--- src/rtl/snake_score_keeper_pkg.sv ---
// Shared types and widths for the snake score keeper and its BCD converter.
package snake_score_keeper_pkg;
  localparam int SCORE_W           = 7;
  localparam int BCD_W             = 4;
  localparam int MAX_SCORE_DEFAULT = 99;

  typedef enum logic [1:0] {
    ST_IDLE,
    ST_CONV,
    ST_DONE
  } conv_state_e;
endpackage

--- src/rtl/snake_bin2bcd_seq.sv ---
// Sequential double-dabble: 7-bit binary to two BCD digits, one shift per cycle.
module snake_bin2bcd_seq
  import snake_score_keeper_pkg::*;
(
  input  logic               clk,
  input  logic               rst_n,
  input  logic               start_i,
  input  logic [SCORE_W-1:0] bin_i,
  output logic               busy_o,
  output logic               done_o,
  output logic [BCD_W-1:0]   tens_o,
  output logic [BCD_W-1:0]   ones_o
);
  localparam int SH_W     = SCORE_W + 2*BCD_W;
  localparam int ONES_LSB = SCORE_W;
  localparam int TENS_LSB = SCORE_W + BCD_W;
  localparam logic [2:0] LAST_IT = 3'(SCORE_W - 1);

  conv_state_e         state_q, state_d;
  logic [SH_W-1:0]     sh_q, sh_d;
  logic [2:0]          cnt_q, cnt_d;
  logic [BCD_W-1:0]    tens_cur, ones_cur, tens_adj, ones_adj;

  assign tens_cur = sh_q[TENS_LSB +: BCD_W];
  assign ones_cur = sh_q[ONES_LSB +: BCD_W];
  assign tens_adj = (tens_cur >= 4'd5) ? tens_cur + 4'd3 : tens_cur;
  assign ones_adj = (ones_cur >= 4'd5) ? ones_cur + 4'd3 : ones_cur;

  always_comb begin
    state_d = state_q;
    sh_d    = sh_q;
    cnt_d   = cnt_q;
    unique case (state_q)
      ST_IDLE: if (start_i) begin
        sh_d    = {{(2*BCD_W){1'b0}}, bin_i};
        cnt_d   = '0;
        state_d = ST_CONV;
      end
      ST_CONV: begin
        sh_d  = {tens_adj, ones_adj, sh_q[SCORE_W-1:0]} << 1;
        cnt_d = cnt_q + 3'd1;
        if (cnt_q == LAST_IT) state_d = ST_DONE;
      end
      ST_DONE: state_d = ST_IDLE;
      default: state_d = ST_IDLE;
    endcase
  end

  always_ff @(posedge clk or negedge rst_n) begin
    if (!rst_n) begin
      state_q <= ST_IDLE;
      sh_q    <= '0;
      cnt_q   <= '0;
    end else begin
      state_q <= state_d;
      sh_q    <= sh_d;
      cnt_q   <= cnt_d;
    end
  end

  assign busy_o = (state_q != ST_IDLE);
  assign done_o = (state_q == ST_DONE);
  assign tens_o = tens_cur;
  assign ones_o = ones_cur;
endmodule

--- src/rtl/snake_score_keeper.sv ---
// Score counter, BCD conversion hand-off and frame-synchronous digit latch.
// Optional high-score tracking is enabled by defining SNAKE_HISCORE_EN.
module snake_score_keeper
  import snake_score_keeper_pkg::*;
#(
  parameter int MAX_SCORE       = MAX_SCORE_DEFAULT,
  parameter int POINTS_PER_FOOD = 1
) (
  input  logic               clk,
  input  logic               rst_n,
  input  logic               eat_pulse_i,
  input  logic               game_over_i,
  input  logic               game_restart_i,
  input  logic               frame_tick_i,
  output logic [SCORE_W-1:0] score_o,
  output logic [BCD_W-1:0]   score_tens_o,
  output logic [BCD_W-1:0]   score_ones_o,
  output logic               score_update_o,
  output logic [SCORE_W-1:0] high_score_o
);
  typedef logic [SCORE_W:0] sum_t;
  localparam sum_t PTS  = sum_t'(POINTS_PER_FOOD);
  localparam sum_t MAXV = sum_t'(MAX_SCORE);

  logic [SCORE_W-1:0] score_q, score_d;
  logic               score_wr;
  sum_t               sum;
  logic               dirty_q, dirty_d, capture;
  logic               cv_busy, cv_done;
  logic [BCD_W-1:0]   cv_tens, cv_ones;
  logic [BCD_W-1:0]   pend_tens_q, pend_ones_q, disp_tens_q, disp_ones_q;
  logic               pend_vld_q, upd_q, present;

  assign sum = {1'b0, score_q} + PTS;

  always_comb begin
    score_d  = score_q;
    score_wr = 1'b0;
    if (game_restart_i) begin
      score_d  = '0;
      score_wr = 1'b1;
    end else if (eat_pulse_i && !game_over_i) begin
      score_d  = (sum > MAXV) ? MAXV[SCORE_W-1:0] : sum[SCORE_W-1:0];
      score_wr = 1'b1;
    end
  end

  // A write in the capture cycle must survive so the newer value gets converted.
  assign capture = dirty_q & ~cv_busy;
  assign dirty_d = score_wr | (dirty_q & ~capture);
  assign present = frame_tick_i & pend_vld_q;

  snake_bin2bcd_seq u_conv (
    .clk     (clk),
    .rst_n   (rst_n),
    .start_i (dirty_q),
    .bin_i   (score_q),
    .busy_o  (cv_busy),
    .done_o  (cv_done),
    .tens_o  (cv_tens),
    .ones_o  (cv_ones)
  );

  always_ff @(posedge clk or negedge rst_n) begin
    if (!rst_n) begin
      score_q     <= '0;
      dirty_q     <= 1'b0;
      pend_tens_q <= '0;
      pend_ones_q <= '0;
      pend_vld_q  <= 1'b0;
      disp_tens_q <= '0;
      disp_ones_q <= '0;
      upd_q       <= 1'b0;
    end else begin
      score_q <= score_d;
      dirty_q <= dirty_d;
      if (cv_done) begin
        pend_tens_q <= cv_tens;
        pend_ones_q <= cv_ones;
      end
      // Tick sees the old valid; a same-cycle result waits for the next tick.
      pend_vld_q <= cv_done | (pend_vld_q & ~frame_tick_i);
      upd_q      <= present;
      if (present) begin
        disp_tens_q <= pend_tens_q;
        disp_ones_q <= pend_ones_q;
      end
    end
  end

  assign score_o        = score_q;
  assign score_tens_o   = disp_tens_q;
  assign score_ones_o   = disp_ones_q;
  assign score_update_o = upd_q;

`ifdef SNAKE_HISCORE_EN
  logic               go_q;
  logic [SCORE_W-1:0] hs_q;

  always_ff @(posedge clk or negedge rst_n) begin
    if (!rst_n) begin
      go_q <= 1'b0;
      hs_q <= '0;
    end else begin
      go_q <= game_over_i;
      if (game_over_i && !go_q && (score_q > hs_q)) hs_q <= score_q;
    end
  end

  assign high_score_o = hs_q;
`else
  assign high_score_o = '0;
`endif
endmodule

--- config.mk ---
export PLATFORM = asap7
export DESIGN_NAME = snake_score_keeper
export DESIGN_NICKNAME = d
export VERILOG_FILES = /design/src/rtl/snake_score_keeper_pkg.sv /design/src/rtl/snake_bin2bcd_seq.sv /design/src/rtl/snake_score_keeper.sv
export SDC_FILE = /design/constraint.sdc
export NUM_CORES = 1
export LEC_CHECK = 0
export ABC_CLOCK_PERIOD_IN_PS = 260
export BUFFER_PORTS_ARGS = -buffer_cell BUFx2_ASAP7_75t_R
export CAP_MARGIN = 20
export CORE_MARGIN = 1.2
export CORE_UTILIZATION = 31
export CORNER = TC
export CTS_BUF_LIST = BUFx4_ASAP7_75t_R BUFx8_ASAP7_75t_R
export DETAILED_ROUTE_END_ITERATION = 12
export SETUP_SLACK_MARGIN = 10.0
export SKIP_CTS_REPAIR_TIMING = 1
export SYNTH_ARGS = -nofsm -noshare
export SYNTH_HDL_FRONTEND = slang
export SYNTH_HIERARCHICAL = 1
export SYNTH_MINIMUM_KEEP_SIZE = 0
export SYNTH_SLANG_ARGS = --single-unit
--- constraint.sdc ---
# times in ps, capacitances in fF
create_clock -name clk -period 260 [get_ports clk]
set_clock_uncertainty 20 [all_clocks]
set_input_delay 52 -clock clk [delete_from_list [all_inputs] [get_ports clk]]
set_output_delay 52 -clock clk [all_outputs]
set_load 3 [all_outputs]
======== Word-level counts from Yosys, hierarchy flattened ========
Cells that the tools add are included.
Widths: inputs -> output; s select.
word-level totals
  logic and storage cells ................. 54
  flip-flop bits (word level) ............. 46
  output and inout bits ................... 23
cells by class
  add/subtract/negate cells ............... 4
  muxes and demuxes ....................... 14
  $lt $le $gt $ge ......................... 3
  reduce and logical (&&, ||, !) cells .... 8
  equality and inequality tests ........... 5
  bitwise operators ....................... 9
operators by type and width
  operator             count
  $pmux 15 s2          1
  $mux 7               3
  $mux 15              1
  $add 7x1->8 const B  1
  $ge 4x3->1 const B   2
  $gt 8x7->1 const B   1
  $mux 3               2
  $pmux 3 s2           1
  $reduce_bool 2->1    3
  $add 4x2->4 const B  1
  $and 1x1->1          4
  $mux 2               2
  $mux 4               1
  $pmux 2 s2           1
  $reduce_and 2->1     2
  $add 3x1->3 const B  1
  $add 3x2->3 const B  1
  $eq 3x3->1 const B   1
  $not 1->1            3
  $eq 2x1->1 const B   1
  $eq 2x2->1 const B   1
  $logic_not 2->1      1
  $mux 1               2
  $ne 2x1->1 const B   1
  4 further kinds      5

======== Longest topological paths before layout ========
  word-level depth ........................ 6
  depth in mapped cells ................... 6
  mapped depth without buffers ............ 4

======== Hierarchy ========
Netlist, hierarchy kept.
modules (own cells, without submodules)
  module              area an instance (sq um)  sequential area each (sq um)  instances  cells an instance
  snake_score_keeper  17.788                    9.856                         1          122
  snake_bin2bcd_seq   16.359                    7.582                         1          119

======== Worst setup path before layout ========
OpenSTA, ideal clock, no wires.
  kind .................................... register to register
  start point ............................. register u_conv.state_q[0]
  end point ............................... register pend_tens_q[2]
  arrival ................................. 215.9 ps
  period minus slack after synthesis ...... 255.0 ps
  stages on the path, launching flop included .. 7
  required time ........................... 220.9 ps
  setup slack ............................. 5.0 ps
  cells stage by stage .................... DFFASRHQNx1 > BUFx4f > AND2x2 > BUFx2 > BUFx2 > NOR2x1 > AO21x1
between the ends
  longest elaborated chain between the ends .. 1
RTL lines
  element                 line                      text
  start, declared         snake_bin2bcd_seq.sv:19   conv_state_e state_q, state_d;
  start signal, assigned  snake_bin2bcd_seq.sv:55   state_q <= state_d;
  $eq 2x2->1              snake_bin2bcd_seq.sv:62   assign done_o = (state_q == ST_DONE);
  net cv_done             snake_score_keeper.sv:29  logic cv_busy, cv_done;
  end signal, assigned    snake_score_keeper.sv:78  pend_tens_q <= cv_tens;
  end, declared           snake_score_keeper.sv:31  logic [BCD_W-1:0] pend_tens_q, pend_ones_q, disp_tens_q, disp_ones_q;
The timed path passes the listed nets, and every way through them passes these cells.
A chain may end at the register's enable or synchronous reset.

======== Worst setup path in the final report ========
  start point ............................. register score_q[0] (netlist: score_o[0])
  end point ............................... output score_o[0]
RTL lines
  element                 line                      text
  start, declared         snake_score_keeper.sv:25  logic [SCORE_W-1:0] score_q, score_d;
  start signal, assigned  snake_score_keeper.sv:75  score_q <= score_d;
  end, declared           snake_score_keeper.sv:15  output logic [SCORE_W-1:0] score_o,
No word-level cell between the ends.

==> results.txt <==
The number of instances in the synthesized netlist came out at 241. The largest net degree at the start of global routing came out at 19. The kind of start point of the critical path is a flip-flop. The power density normalized to cell area came out at 18000 mW/mm^2.

The placed cell count is 371. The maximum achievable frequency came out at 3960 MHz. Setup repair after global routing could not meet its margin everywhere. The filler cells instantiated in the layout total 532. The clock sink count is 46. The critical path goes through BUFx3, INVx4, BUFx6f. Wires add up to 564 microns. Summing every instance area after synthesis gives 34.1 sq um.

The arrival time at the worst endpoint is 180 ps. After synthesis, the cell types taking the most area are DFFASRHQNx1 51%, AO21x1 5.6%, INVx1 5.3%, OA21x2 3.9%, BUFx2 3.6%. Yosys printed 33 warnings. Setup total negative slack on the finished layout was measured at 0 ps. The aggregate global-route resource usage came out at 0.0414. The pre-CTS setup slack came out at 26.3 ps. Along the worst path, the maximum fanout reaches 4. The remaining antenna violation count after routing came out at 0.

The register clock-pin slew on the reported worst setup and hold paths came out at 27 ps. The number of max-cap violations is 0. The clock tree from TritonCTS is built. The routed layout has 2201 vias.

The residual overflow from global routing is 0. The final count of pins violating max slew is 0. In the finished design, the share of the clock period the worst path needs comes to 0.970. The tightest hold path in the finished design has a slack of 4.43 ps. The number of global-route vias before repair came to 1991. The static leakage came out at 27.7 nW. The count of endpoints failing hold in the final timing report is 0. The standard cell with the maximum stage delay on the critical path is DFFASRHQNx1. The post-detailed-route via-to-cell ratio came out at 5.61. The number of clock buffers added by TritonCTS is 5.

The most frequently used cell type in the post-synthesis netlist is DFFASRHQNx1. The worst min-delay path class is in -> reg. The run finished with clean final reports. For the pin with the worst max-slew slack, the measured transition is 79.8 ps. For the worst setup path, the data required time is 188 ps. The placed wire-length estimate is 402 microns. The startpoint of the lowest-slack hold path is eat_pulse_i. Along the worst hold path, the cell count comes to 2. For this run, asynchronously set or reset flops after synthesis account for 1.00. The startpoint identified for the worst register-to-register timing path is score_o[2]. The worst vdd rail ir drop came out at 0.00588 V. The first global-routing pass estimated 927 microns of wire. The endpoint of the most critical register-to-register path is score_o[4]. The synthesis-to-layout area growth is 19.1%. The mean post-synth cell area is 0.142 sq um. The total area of multi-input combinational cells came out at 12.6 sq um.

Of the cells placed in the final design, the portion with a size suffix greater than 1 is 0.294. STA classifies the critical path endpoint as an output port. The detailed-route wire length per cell is 1.44 microns. The number of cells on the worst reg-to-reg path came out at 5. The total area of sequential cells is 17.4 sq um. The portion of synthesized cell area occupied by the leading cell type came out at 0.511. The tree is rooted in a BUFx4. Ranked by instance count, the synthesized netlist is headed by 46 x DFFASRHQNx1, 41 x INVx1, 22 x AO21x1.

Measured along the x axis, the die boundary spans 12.9 microns. The count of cell types in the netlist is 33. The die covers 166 sq um. The count of cells in the finished layout, fillers not included, comes to 392. The height of the chip is 12.9 microns. The number of levels the H-tree was split into is 2.

The number of register bits inferred by synthesis is 46. The worst setup slack for register-to-register paths came out at 16 ps. For this run, design rule violations remaining after detail routing come to 0.

For this run, the slowest stage of the critical path takes 65 ps. The initialized floorplan defines 38 standard-cell rows. Together, buffers and inverters on the worst path number 3. The region available for standard cell placement spans 107 sq um. The number of search-and-repair iterations in the first detailed-routing pass came out at 3.

Setup slack closes at 7.71 ps. The initial cell density of the core is 0.319. The worst slew margin relative to its limit is 0.751. Port buffering added 21 buffers. The number of diodes came out at 0. The sequential fraction of the synthesis area is 0.511. The top flip-flop cell by instance count after synthesis is DFFASRHQNx1.

The biggest area consumer among synthesized cells is DFFASRHQNx1. The worst hold path terminates at dirty_q. The clock passes through at most 2 buffers. In this design, the largest share of critical-path delay is due to flip-flops. The total setup violations reported at the end of the flow came out at 0. The I/O pin count came out at 29.

The insertion delay to the later sink of the worst-skew pair is 57 ps. After the first detailed-routing iteration, the DRC count stood at 48. The final RePlAce weighted congestion came out at 0.542.

The type of the setup path with the least slack is reg -> out. The clock period minus worst slack is 252 ps. The total number of nets in the final design came out at 322.
[worst reg2reg max path, stage delays in order, from the launching register on]
cell and delay, ps:
DFFASRHQNx1 69, BUFx3 27, OR4x1 45, INVx1 16, AND4x1 31, AO221x2 22
[sequential cells by signal, indices dropped and copies added, names as in the netlist]
| name | cells |
|---|---|
| dirty_q | 1 |
| pend_ones_q | 4 |
| pend_tens_q | 4 |
| pend_vld_q | 1 |
| score_o | 7 |
| score_ones_o | 4 |
| score_tens_o | 4 |
| score_update_o | 1 |
| u_conv/cnt_q | 3 |
| u_conv/sh_q | 15 |
| u_conv/state_q | 2 |
[cell type report]
cell class / count / area share
Sequential cell: 46 / 0.429
Multi-Input combinational cell: 124 / 0.309
Timing Repair Buffer: 41 / 0.0825
Tie cell: 53 / 0.0570
Tap cell: 76 / 0.0545
Inverter: 45 / 0.0531
Clock buffer: 5 / 0.0125
Clock inverter: 2 / 0.00287
[cell usage in the layout, fill, tap and decap left out, types with 9 or more instances in the layout]
cell | synthesis | layout
OA211x2 | 9 | 9
DFFASRHQNx1 | 46 | 46
AO21x1 | 22 | 22
BUFx3 | 2 | 15
BUFx2 | 17 | 24
OA21x2 | 13 | 13
TIEHIx1 | 2 | 46
NAND2x1 | 13 | 13
INVx1 | 41 | 36
NOR2x1 | 13 | 13
INVx2 | 3 | 9
OR3x1 | 9 | 9
[per-stage QoR]
stage | power, mW | utilization | area, sq um
2_1_floorplan | 0.604 | - | 36.3
3_3_place_gp | 0.630 | 0.362 | 38.7
3_5_place_dp | 0.633 | 0.362 | 38.7
4_1_cts | 0.734 | 0.368 | 39.3
5_1_grt | 0.766 | 0.380 | 40.7
6_report | 0.733 | 0.380 | 40.7
[how the worst max path moves through the flow]
| stage | from | endpoint | slack, ps | cells past startpoint |
|---|---|---|---|---|
| finish | score_o[0] | score_o[0] | 8 | 3 |
| global route | score_o[0] | score_o[0] | 2 | 3 |
| floorplan | u_conv/state_q[0] | pend_tens_q[2] | 11 | 6 |
| detailed placement | game_restart_i | score_o[4] | 26 | 5 |
| CTS | score_o[1] | score_o[1] | -11 | 2 |
| global placement | u_conv/state_q[0] | u_conv/sh_q[3] | 28 | 4 |
[where the power goes]
part	leakage [nW]	total, mW	switching (mW)	internal [mW]
Sequential	7.16	0.310	0.0515	0.259
Clock	0.699	0.101	0.0642	0.0371
Combinational	19.8	0.321	0.161	0.160
Total	27.7	0.733	0.277	0.456
[kinds of logic (layout without fill, tap and decap cells)]
logic type	count (synthesis)	count (layout)	synth area share
buf+inv	68	93	0.118
flops	46	46	0.511
xor+xnor	2	2	0.00939
other cells	3	53	0.00384
simple gates	53	53	0.140
compound gates	69	69	0.219
[metal layers]
layer | track usage | up-vias | routed length (microns)
M7 | 0 | - | 0
M6 | 0 | 0 | 0
M5 | 0.00839 | 0 | 9
M4 | 0.0177 | 13 | 51
M3 | 0.0794 | 96 | 269
M2 | 0.0972 | 1214 | 233
M1 | - | 878 | -
No activity file was read; power rests on OpenSTA's default activity.
